**src/rtl/uart_tx_unit.sv**
```systemverilog
// uart_tx_unit
//   Memory-mapped 8N1 UART transmitter for the peripheral bus. Bytes written
//   to TXDATA are queued in a 4-entry FIFO and serialised LSB first on
//   uart_tx. A sticky 'done' flag is set at the end of each frame and, when
//   enabled, drives a level interrupt.
//
// Ports
//   clk     : single clock for bus and serial logic
//   reset   : asynchronous, active-low reset
//   rd, wr  : peripheral read / write strobes from the MEM stage
//   addr    : byte address (TXDATA = BASE_ADDR, UARTCON = BASE_ADDR + 8)
//   wdata   : store data
//   rdata   : combinational read data, zero unless a UARTCON read is selected
//   uart_tx : serial line, idle high, driven straight from a flop
//   irq     : done & irq_en
module uart_tx_unit #(
    parameter int unsigned BAUD_DIV  = 5208,
    parameter logic [31:0] BASE_ADDR = 32'h40000018
) (
    input  logic        clk,
    input  logic        reset,
    input  logic        rd,
    input  logic        wr,
    input  logic [31:0] addr,
    input  logic [31:0] wdata,
    output logic [31:0] rdata,
    output logic        uart_tx,
    output logic        irq
);

    localparam logic [15:0] BAUD_LAST = 16'(BAUD_DIV - 1);
    localparam logic [31:0] CON_ADDR  = BASE_ADDR + 32'd8;

    typedef enum logic [1:0] {IDLE, START, DATA, STOP} state_t;

    state_t      state;
    logic [15:0] baud_cnt;
    logic [2:0]  bit_cnt;
    logic [7:0]  shift;

    logic [7:0]  fifo_mem [4];
    logic [1:0]  wptr;
    logic [1:0]  rptr;
    logic [2:0]  count;

    logic        done;
    logic        ovf;
    logic        irq_en;

    logic        sel_tx;
    logic        sel_con;
    logic        push;
    logic        push_ok;
    logic        pop;
    logic        con_wr;
    logic        baud_end;
    logic        frame_end;
    logic        fifo_empty;
    logic        fifo_full;
    logic        busy;
    logic        unused_wdata;

    assign sel_tx     = (addr == BASE_ADDR);
    assign sel_con    = (addr == CON_ADDR);
    assign push       = wr && sel_tx;
    assign con_wr     = wr && sel_con;
    assign fifo_empty = (count == 3'd0);
    assign fifo_full  = (count == 3'd4);
    assign busy       = (state != IDLE);
    assign baud_end   = (baud_cnt == BAUD_LAST);
    assign frame_end  = (state == STOP) && baud_end;

    // The FSM takes a byte either from IDLE or on the last stop-bit cycle,
    // which lets back-to-back frames run with no idle gap.
    assign pop        = !fifo_empty && ((state == IDLE) || frame_end);

    // A simultaneous pop frees a slot, so a push into a full FIFO still lands.
    assign push_ok    = push && (!fifo_full || pop);

    assign irq        = done && irq_en;

    assign unused_wdata = ^{wdata[31:8]};

    always_comb begin
        rdata = 32'd0;
        if (rd && sel_con) begin
            rdata = {26'd0, ovf, irq_en, done, fifo_empty, fifo_full, busy};
        end
    end

    // FIFO pointers and occupancy
    always_ff @(posedge clk or negedge reset) begin
        if (!reset) begin
            wptr  <= 2'd0;
            rptr  <= 2'd0;
            count <= 3'd0;
        end else begin
            if (push_ok) wptr <= wptr + 2'd1;
            if (pop)     rptr <= rptr + 2'd1;
            count <= count + 3'(push_ok) - 3'(pop);
        end
    end

    // FIFO storage carries data only, so it is left out of reset
    always_ff @(posedge clk) begin
        if (push_ok) fifo_mem[wptr] <= wdata[7:0];
    end

    // Status flags; a set in the same cycle as a clear takes priority
    always_ff @(posedge clk or negedge reset) begin
        if (!reset) begin
            done   <= 1'b0;
            ovf    <= 1'b0;
            irq_en <= 1'b0;
        end else begin
            if (frame_end)                 done <= 1'b1;
            else if (con_wr && wdata[3])   done <= 1'b0;

            if (push && fifo_full && !pop) ovf <= 1'b1;
            else if (con_wr && wdata[5])   ovf <= 1'b0;

            if (con_wr) irq_en <= wdata[4];
        end
    end

    // Shift register: loaded on pop, shifted right at every data-bit boundary
    always_ff @(posedge clk) begin
        if (pop)                              shift <= fifo_mem[rptr];
        else if ((state == DATA) && baud_end) shift <= {1'b0, shift[7:1]};
    end

    // Serial FSM; uart_tx is registered and set with each transition
    always_ff @(posedge clk or negedge reset) begin
        if (!reset) begin
            state    <= IDLE;
            baud_cnt <= 16'd0;
            bit_cnt  <= 3'd0;
            uart_tx  <= 1'b1;
        end else begin
            case (state)
                IDLE: begin
                    baud_cnt <= 16'd0;
                    uart_tx  <= 1'b1;
                    if (pop) begin
                        state   <= START;
                        bit_cnt <= 3'd0;
                        uart_tx <= 1'b0;
                    end
                end
                START: begin
                    if (baud_end) begin
                        state    <= DATA;
                        baud_cnt <= 16'd0;
                        uart_tx  <= shift[0];
                    end else begin
                        baud_cnt <= baud_cnt + 16'd1;
                    end
                end
                DATA: begin
                    if (baud_end) begin
                        baud_cnt <= 16'd0;
                        bit_cnt  <= bit_cnt + 3'd1;
                        if (bit_cnt == 3'd7) begin
                            state   <= STOP;
                            uart_tx <= 1'b1;
                        end else begin
                            // shift[1] becomes shift[0] on this same edge
                            uart_tx <= shift[1];
                        end
                    end else begin
                        baud_cnt <= baud_cnt + 16'd1;
                    end
                end
                STOP: begin
                    if (baud_end) begin
                        baud_cnt <= 16'd0;
                        if (pop) begin
                            state   <= START;
                            bit_cnt <= 3'd0;
                            uart_tx <= 1'b0;
                        end else begin
                            state <= IDLE;
                        end
                    end else begin
                        baud_cnt <= baud_cnt + 16'd1;
                    end
                end
                default: begin
                    state    <= IDLE;
                    baud_cnt <= 16'd0;
                    uart_tx  <= 1'b1;
                end
            endcase
        end
    end

endmodule

```
**config.mk**
```make
export PLATFORM = ihp-sg13g2
export DESIGN_NAME = uart_tx_unit
export DESIGN_NICKNAME = d
export VERILOG_FILES = /design/src/rtl/uart_tx_unit.sv
export SDC_FILE = /design/constraint.sdc
export NUM_CORES = 1
export LEC_CHECK = 0
export BUFFER_PORTS_ARGS = -buffer_cell sg13g2_buf_2
export CORE_UTILIZATION = 59
export CTS_BUF_LIST = sg13g2_buf_4
export CTS_CLUSTER_DIAMETER = 40
export CTS_CLUSTER_SIZE = 4
export DETAILED_ROUTE_END_ITERATION = 7
export PLACE_DENSITY_LB_ADDON = 0.15
export SLEW_MARGIN = 5
export SYNTH_ARGS = -nofsm -noshare
export SYNTH_HDL_FRONTEND = slang
export SYNTH_SLANG_ARGS = --single-unit
```
**constraint.sdc**
```tcl
create_clock -name clk -period 2.8 [get_ports clk]
set_input_delay 0.14 -clock clk [delete_from_list [all_inputs] [get_ports clk]]
set_output_delay 0.14 -clock clk [all_outputs]
set_load 0.005 [all_outputs]
```
==> results of run 1 <==
## worst max-delay path: cells and delay by family (launching register included)
kind / cells / cell delay [ns]
AOI/OAI and AO/OA: 1 / 0.23
DFF: 1 / 0.24
muxes: 1 / 0.26
and+or+nand+nor: 4 / 1.14
## cell families (layout without fill, tap and decap cells)
logic type,after synthesis,after routing,share of synthesized area (%)
xor+xnor,22,22,4.75
compound gates,32,32,4.99
buf+inv,55,107,5.53
mux,46,46,14.8
other cells,2,66,0.216
flops,72,72,52.4
simple gates,125,125,17.3
## how the worst min path moves through the flow
stage                  start             end  slack (ns)  depth (start not counted)
detailed placement  shift[4]        shift[4]        0.28                          2
global route        wdata[1]  fifo_mem[1][1]        0.04                          2
global placement    shift[4]        shift[4]        0.27                          2
CTS                 wdata[1]  fifo_mem[1][1]        0.06                          2
floorplan              reset     baud_cnt[0]        0.24                          0
finish              wdata[1]  fifo_mem[0][1]        0.07                          2
## state kept, by name (all words and copies together), names as in the netlist
name / count
baud_cnt: 16
bit_cnt: 3
count: 3
done: 1
fifo_mem: 32
irq_en: 1
ovf: 1
rptr: 2
shift: 8
state: 2
uart_tx: 1
wptr: 2
## cells in the final DEF, fill, tap and decap left out, drive strengths merged
| cell type | count |
|---|---|
| nor3 | 9 |
| mux4 | 8 |
| a221oi | 3 |
| nand4 | 9 |
| buf | 82 |
| dfrbpq | 72 |
| mux2 | 38 |
| nor2b | 3 |
| and4 | 6 |
| nor2 | 37 |
| nand3 | 15 |
| a21o | 4 |
| nand2b | 3 |
| inv | 25 |
| xor2 | 8 |
| and2 | 5 |
| a21oi | 6 |
| xnor2 | 14 |
| and3 | 4 |
| o21ai | 11 |
| nand2 | 21 |
| a22oi | 8 |
| tiehi | 40 |
| or4 | 3 |
| tielo | 26 |
| nor4 | 10 |
## routing by layer
| layer | track usage, % | vias up | routed length (microns) |
|---|---|---|---|
| Metal1 | - | 1447 | - |
| Metal5 | 0 | - | 0 |
| Metal3 | 12.8 | 43 | 4850 |
| Metal4 | 0 | 0 | 248 |
| Metal2 | 21.0 | 1199 | 6240 |
## where the power goes
part / internal (mW) / switching, mW / total (mW)
clock: 0.229 / 0.232 / 0.461
combinational: 0.0173 / 0.0281 / 0.0455
sequential: 1.38 / 0.00000000189 / 1.38
## cell type report
type / count / area [sq um] / share of cell area [%]
clock inverters: 8 / 43.5 / 0.561
tie cells: 66 / 479 / 6.17
flip-flops and latches: 72 / 3530 / 45.4
clock buffers: 17 / 247 / 3.18
multi-input cells: 225 / 2810 / 36.2
repair buffers: 65 / 564 / 7.27
inverters: 17 / 92.5 / 1.19
==> reports/metrics.cfg, run 1 <==
[run_status]
status = finished, violations left
violations = max-fanout violations

[synthesis]
synth_seq_area_share_pct = 52.4
synth_cells = 354
netlist_area_sq_um = 6730
yosysMostFrequentCell = dfrbpq_1
ys_warn_count = 1
ys_ff_latch = 72
synth_cell_types = 29
syn_avg_cell_area_sq_um = 19.0
synth_common_cells = 72 x dfrbpq_1, 38 x mux2_1, 37 x nor2_1
synthTopCellsByArea = dfrbpq_1 52%, mux2_1 10%, mux4_1 4.5%
synth_top_area_share_pct = 52.4
synth_top_flop_cell = dfrbpq_1
synth_area_leader_cell = dfrbpq_1

[placement]
dp_slack_ns = 0.840
place.gp.congestion = 0.598
dp_cells = 445
port_buffers = 51
dpl_cell_area_sq_um = 7480
hpwl_microns = 8850

[timing]
fin_skew_ns = 0.0104
final.setup.worst_slack_ns = 0.807
tightest_slew_ns = 0.488
hold_viol_final = 0
layout_min_cycle_time_ns = 1.99
fin_crit_sh_pct = 71.2
drv_fanout = 1
relSlewSlack_pct = 80.6
slew_violations = 0
whs_ns = 0.0668
clock.fmax_mhz = 502
fin_tns_setup_ns = 0
rsz0062_at_grt = false
finalSetupViolations = 0

[global_route]
grt_antenna_before_repair = 0
grt_overflow_total = 0
grt_pass1_wl_microns = 18300
grt_util_all_layers_pct = 8.22
grt_pass1_vias = 2833
grt_max_degree = 17

[critical_path]
timing.reg2reg.setup_slack_ns = 0.81
required_ns = 2.97
cp_data_arrival_time_ns = 2.16
critPathLaunchType = flop
r2r_start = baud_cnt[0]
crit_start = baud_cnt[0]
rr_worst_depth = 6
path_cells = nand4_1 > nor4_1 > nand4_1 > a21o_1 > nor3_2 > mux2_1
critPathKind = flop to flop
end_kind = flop
endpoint = fifo_mem[0][7]
critPathSlowestCell = nor3_2
reg2reg_to = fifo_mem[0][7]
path_common_cell = nand4_1
cp_max_fo = 8
critPathMaxStageDelay_ns = 0.40

[power]
p_leak_nw = 230
power.density_nw_per_um2 = 243
power_mw = 1.89
ir_drop_mv = 2.99

[finish]
nFillCells = 480
fin_cells = 470
final_util_pct = 71.7
drive_gt1_share_pct = 15.3
nNetsFinal = 532
n_antenna_cell = 0
syn_to_final_growth_pct = 15.5
postLayoutCellArea_sq_um = 7770

[die]
rows = 27
coreArea_sq_um = 10800
taps = 0
die_height_microns = 142
io_pins = 102
fp.dieW_microns = 142
start_util_pct = 62.1
die-area_sq_um = 20100

[clock_network]
cts_tree = done
cts_hold_buf = 0
clk_path_buf_depth = 2
path_clk_slew_ns = 0.04
clock_latency_ns = 0.29
cts_max_level = 4
root_buffer = buf_4
clkSinkCount = 72
cts_setup_buffers = 0
cts-resized-gates = 0
cts_made_buffers = 17

[detailed_routing]
via_per_inst = 5.72
route.vias.total = 2689
wl_microns = 11300
dr.pass1.iters = 6
antenna_left = 0
wl_per_cell_microns = 24.1
drc = 0
drtIter0Drc = 157

[run]
max_cap_violations = 0

[worst_hold_path]
hold_class = primary input to flop

No activity file was read; power rests on OpenSTA's default activity.
==> run 2, diff against run 1 <==
--- a/config.mk
+++ b/config.mk
@@ -6,7 +6,7 @@
 export NUM_CORES = 1
 export LEC_CHECK = 0
 export BUFFER_PORTS_ARGS = -buffer_cell sg13g2_buf_2
-export CORE_UTILIZATION = 59
+export CORE_UTILIZATION = 55
 export CTS_BUF_LIST = sg13g2_buf_4
 export CTS_CLUSTER_DIAMETER = 40
 export CTS_CLUSTER_SIZE = 4
==> constraint.sdc (replaced) <==
create_clock -name clk -period 1.85 [get_ports clk]
set_input_delay 0.0925 -clock clk [delete_from_list [all_inputs] [get_ports clk]]
set_output_delay 0.0925 -clock clk [all_outputs]
set_load 0.005 [all_outputs]
==> reports/metrics.cfg, run 2 (same netlist as run 1, synthesis figures left out) <==
[detailed_routing]
wl_metal3_microns = 5270  ; +8.7%
antenna_left = 0  ; unchanged
via_per_inst = 5.78  ; +1.0%
wl_metal4_microns = 141  ; -43%
wl_metal2_microns = 6090  ; -2.5%
drc = 0  ; unchanged
wl_per_cell_microns = 24.0  ; -0.47%
dr.pass1.iters = 4  ; -2
wl_microns = 11500  ; +1.4%
route.vias.total = 2769  ; +3.0%
drtIter0Drc = 160  ; +1.9%

[clock_network]
cts_tree = done
clkSinkCount = 72  ; unchanged
clock_latency_ns = 0.28  ; about the same
root_buffer = buf_4
path_clk_slew_ns = 0.04  ; about the same
clk_path_buf_depth = 2  ; unchanged
cts-resized-gates = 0  ; unchanged
cts_max_level = 4  ; unchanged
cts_made_buffers = 17  ; unchanged

[finish]
final_util_pct = 67.5  ; -4.2 points
syn_to_final_growth_pct = 16.8
n_antenna_cell = 0  ; unchanged
top_regs = fifo_mem: 32 flops, baud_cnt: 16 flops, shift: 8 flops
largest_reg_flops = 32  ; unchanged
top_register = fifo_mem
layout_common_cells = 72 x dfrbpq_1, 55 x buf_2, 40 x tiehi, 38 x mux2_1, 37 x nor2_1
final_common_cell = dfrbpq_1
nFillCells = 531  ; +11%
drive_gt1_share_pct = 16.1  ; +0.76 points
nNetsFinal = 541  ; +1.7%
postLayoutCellArea_sq_um = 7850  ; +1.1%
fin_cells = 479  ; +1.9%

[global_route]
grt_overflow_total = 0  ; unchanged
grt_pass1_wl_microns = 19100  ; +4.3%
grt_antenna_before_repair = 0  ; unchanged
grt_max_degree = 17  ; unchanged
grt_pass1_vias = 2994  ; +5.7%
grt_util_all_layers_pct = 7.87  ; -0.36 points

[worst_hold_path]
hold_class = primary input to flop

[timing]
fin_skew_ns = 0.00859  ; -0.00183 ns
whs_ns = 0.0322  ; -0.0346 ns
fin_tns_setup_ns = 0  ; unchanged
layout_min_cycle_time_ns = 1.61  ; -0.380 ns
finalSetupViolations = 0  ; unchanged
fin_crit_sh_pct = 87.2  ; +16 points
final.setup.worst_slack_ns = 0.237  ; -0.570 ns
clock.fmax_mhz = 620  ; +24%
relSlewSlack_pct = 83.3  ; +2.7 points
drv_fanout = 1  ; unchanged
hold_viol_final = 0  ; unchanged
rsz0062_at_grt = false
slew_violations = 0  ; unchanged
tightest_slew_ns = 0.419  ; -0.0683 ns

[die]
die_height_microns = 146  ; +2.7%
io_pins = 102  ; unchanged
rows = 28  ; +3.7%
die-area_sq_um = 21200  ; +5.5%
fp.dieW_microns = 146  ; +2.7%
taps = 0  ; unchanged
coreArea_sq_um = 11600  ; +7.5%
start_util_pct = 57.8  ; -4.3 points

[power]
ir_drop_mv = 3.69  ; +23%
power_mw = 2.87  ; +52%
p_leak_nw = 277  ; +21%
power.density_nw_per_um2 = 365  ; +50%

[critical_path]
endpoint = fifo_mem[3][4]
path_common_cell = buf_2
r2r_start = baud_cnt[10]
crit_family = simple AND/OR/NAND/NOR gates
cp_max_fo = 8  ; unchanged
critPathMaxStageDelay_ns = 0.22  ; -0.18 ns
critPathLaunchType = flop
crit_start = baud_cnt[10]
rr_worst_depth = 9  ; +3
end_kind = flop
timing.reg2reg.setup_slack_ns = 0.24  ; -0.57 ns
critPathSlowestCell = and4_1
critPathKind = flop to flop
reg2reg_to = fifo_mem[3][4]
required_ns = 2.01  ; -0.96 ns
cp.depth = 9  ; +3
path_buf_inv = 3  ; +3
cp_data_arrival_time_ns = 1.77  ; -0.39 ns
path_cells = nor2b_1 > and4_1 > nand4_1 > buf_2 > a21oi_1 > buf_1 > nand3_1 > buf_2 > mux2_1

[run_status]
status = finished, violations left
violations = max-fanout violations

[placement]
dp_slack_ns = 0.196  ; -0.644 ns
dp_cells = 452  ; +1.6%
hpwl_microns = 8970  ; +1.3%
port_buffers = 51  ; unchanged
place.gp.congestion = 0.602  ; +0.70%
dpl_cell_area_sq_um = 7540  ; +0.85%

[run]
max_cap_violations = 0  ; unchanged

[run 2: cell types whose count changed in the layout (fill, tap and decap cells not counted)]
cell           change
dlygate4sd3_1      +1
buf_1              +3
buf_2              +4
buf_4              +1
[run 2: routing by layer]
layer / global-route usage (%) / vias up / share of wire, %
Metal1: - / 1469 / -
Metal2: 19.7 / 1271 / 53
Metal3: 12.6 / 29 / 46
Metal4: 0 / 0 / 1.2
Metal5: 0 / - / 0
[run 2: worst min path at each step]
stage,startpoint,to,depth (start not counted)
finish,wdata[2],fifo_mem[0][2],2
global route,wdata[1],fifo_mem[0][1],2
CTS,wdata[6],fifo_mem[3][6],2
detailed placement,shift[4],shift[4],2
global placement,shift[5],shift[5],2
floorplan,reset,baud_cnt[0],0
[run 2: what timing repair did]
action	CTS	global route
hold buffers	0	1
setup endpoints to repair	0	17
endpoints found under the hold margin	0	1
setup buffers	0	1
[run 2: cell type report]
| type | count | area [sq um] | share of cell area (%) |
|---|---|---|---|
| sequential | 72 | 3530 | 44.9 |
| multi-input combinational | 225 | 2810 | 35.8 |
| timing repair buffer | 74 | 653 | 8.32 |
| tie | 66 | 479 | 6.10 |
| clock buffer | 17 | 247 | 3.14 |
| inverter | 17 | 92.5 | 1.18 |
| clock inverter | 8 | 43.5 | 0.554 |
[run 2: power by group]
part | total [mW] | internal [mW] | switching (mW)
logic | 0.0708 | 0.0273 | 0.0434
clock network | 0.703 | 0.347 | 0.356
registers | 2.09 | 2.09 | 0.00000000284
==> run 3, diff against run 2 <==
==> constraint.sdc (replaced) <==
create_clock -name clk -period 1.53 [get_ports clk]
set_input_delay 0.0765 -clock clk [delete_from_list [all_inputs] [get_ports clk]]
set_output_delay 0.0765 -clock clk [all_outputs]
set_load 0.005 [all_outputs]
==> reports/metrics.cfg, run 3 (same netlist as run 1, synthesis figures left out) <==
[finish]
fin_cells = 503  ; +5.0%
top_register = fifo_mem
final_util_pct = 70.3  ; +2.7 points
drive_gt1_share_pct = 17.5  ; +1.4 points
nNetsFinal = 565  ; +4.4%
top_regs = fifo_mem: 32 flops, baud_cnt: 16 flops, shift: 8 flops
layout_common_cells = 70 x dfrbpq_1, 57 x buf_2, 40 x tiehi, 38 x mux2_1, 36 x nor2_1
syn_to_final_growth_pct = 21.5
final_common_cell = dfrbpq_1
largest_reg_flops = 32  ; unchanged
n_antenna_cell = 0  ; unchanged

[power]
power.density_nw_per_um2 = 425  ; +16%
ir_drop_mv = 4.50  ; +22%
p_leak_nw = 260  ; -6.3%

[die]
taps = 0  ; unchanged
io_pins = 102  ; unchanged
die_height_microns = 146  ; unchanged
rows = 28  ; unchanged
fp.dieW_microns = 146  ; unchanged
die-area_sq_um = 21200  ; unchanged
start_util_pct = 57.8  ; unchanged
coreArea_sq_um = 11600  ; unchanged

[detailed_routing]
via_per_inst = 5.62  ; -2.8%
drc = 0  ; unchanged
wl_microns = 11700  ; +1.7%
route.vias.total = 2826  ; +2.1%
wl_per_cell_microns = 23.3  ; -3.1%
antenna_left = 0  ; unchanged
dr.pass1.iters = 4  ; unchanged
drtIter0Drc = 156  ; -2.5%

[critical_path]
critPathSlowestCell = dfrbpq_2
critPathKind = flop to flop
crit_start = baud_cnt[1]
cp_max_fo = 8  ; unchanged
end_kind = flop
required_ns = 1.69  ; -0.32 ns
cp_data_arrival_time_ns = 1.67  ; -0.10 ns
crit_family = simple AND/OR/NAND/NOR gates
cp.depth = 8  ; -1
critPathMaxStageDelay_ns = 0.19  ; -0.03 ns
r2r_start = baud_cnt[1]
path_buf_inv = 2  ; -1
critPathLaunchType = flop
path_common_cell = nand4_1
rr_worst_depth = 8  ; -1
path_cells = nand4_1 > nor4_2 > nand4_1 > buf_2 > a21oi_1 > and3_1 > buf_8 > mux2_1

[run]
max_cap_violations = 0  ; unchanged

[timing]
layout_min_cycle_time_ns = 1.50  ; -0.110 ns
relSlewSlack_pct = 89.9  ; +6.6 points
finalSetupViolations = 0  ; unchanged
rsz0062_at_grt = true
tightest_slew_ns = 0.254  ; -0.165 ns
fin_crit_sh_pct = 98.3  ; +11 points
slew_violations = 0  ; unchanged
hold_viol_final = 0  ; unchanged
fin_skew_ns = 0.00826  ; -0.000327 ns
drv_fanout = 1  ; unchanged
clock.fmax_mhz = 665  ; +7.3%
final.setup.worst_slack_ns = 0.0266  ; -0.210 ns

[global_route]
grt_antenna_before_repair = 0  ; unchanged
grt_util_all_layers_pct = 7.72  ; -0.15 points
grt_pass1_vias = 2892  ; -3.4%
grt_pass1_wl_microns = 18500  ; -2.9%
grt_overflow_total = 0  ; unchanged
grt_max_degree = 17  ; unchanged

[clock_network]
clkSinkCount = 72  ; unchanged
clock_latency_ns = 0.28  ; about the same
cts_made_buffers = 17  ; unchanged
cts_tree = done
path_clk_slew_ns = 0.04  ; about the same
clk_path_buf_depth = 2  ; unchanged
cts_max_level = 4  ; unchanged
root_buffer = buf_4

[placement]
port_buffers = 51  ; unchanged
place.gp.congestion = 0.602  ; about the same
hpwl_microns = 9000  ; +0.39%
dp_cells = 468  ; +3.5%
dp_slack_ns = -0.0201  ; -0.216 ns

[run_status]
status = finished, violations left
violations = max-fanout violations

[worst_hold_path]
hold_class = primary input to flop
min_path_cells = 2  ; unchanged
min_from = wdata[0]

==> run 3: changes by cell type in the layout (fill, tap and decap cells not counted), moves of 2 or more <==
cell	change
buf_1	+12
dfrbpq_2	+2
buf_2	+2
dfrbpq_1	-2
buf_8	+4
dlygate4sd3_1	+6
==> run 3: report_power, final <==
| group | total (mW) | internal, mW | switching (mW) |
|---|---|---|---|
| Clock | 0.850 | 0.420 | 0.430 |
| Sequential | 2.53 | 2.53 | 0.00000000373 |
| Combinational | 0.0950 | 0.0414 | 0.0535 |
==> run 3: worst paths after layout <==
path                                   to  slack [ns]
min reg2reg                      shift[2]        0.29
max                        fifo_mem[2][0]        0.03
max in group asynchronous        count[2]        1.04
min                        fifo_mem[3][0]        0.02
min in group asynchronous     baud_cnt[5]        0.06
max reg2reg                fifo_mem[2][0]        0.03
==> run 3: worst register-to-register path, delay by kind of cell, from the launching register on <==
| kind | cells | stage delay [ns] |
|---|---|---|
| flip-flops | 1 | 0.19 |
| buffers and inverters | 2 | 0.22 |
| AND/OR/NAND/NOR | 4 | 0.67 |
| multiplexers | 1 | 0.17 |
| AO/OA/AOI/OAI | 1 | 0.13 |
==> run 3: stage by stage <==
stage / setup TNS (ns) / hold slack [ns] / area [sq um] / power, mW
after detailed placement: -0.0677 / 0.284 / 7720 / 2.64
final: 0 / 0.0215 / 8170 / 3.48
after global placement: 0 / 0.275 / 7720 / 2.64
after floorplan: 0 / 0.174 / 7190 / 2.60
after global routing: -0.981 / -0.0173 / 8170 / 3.58
after CTS: 0 / 0.000619 / 8070 / 3.48
==> run 3: final cells by class <==
type	count	area [sq um]
Fill cell	525	3460
Tie cell	66	479
Clock inverter	8	43.5
Sequential cell	72	3530
Multi-Input combinational cell	225	2830
Timing Repair Buffer	98	951
Inverter	17	92.5
Clock buffer	17	247
==> run 3: metal layers <==
metal | up-vias | GRT usage (%) | routed length (microns) | share of wire [%]
Metal5 | - | 0 | 0 | 0
Metal4 | 0 | 0 | 189 | 1.6
Metal3 | 36 | 12.5 | 5390 | 46
Metal2 | 1279 | 19.2 | 6110 | 52
Metal1 | 1511 | - | - | -
==> run 3: repair_timing <==
| item | CTS | global route |
|---|---|---|
| cloned | 0 | 0 |
| endpoints found under the hold margin | 6 | 17 |
| endpoints found under the setup margin | 18 | 42 |
| setup buffers | 1 | 2 |
| hold buffers | 3 | 4 |
| resized for setup | 0 | 5 |
| pin swaps | 1 | 3 |
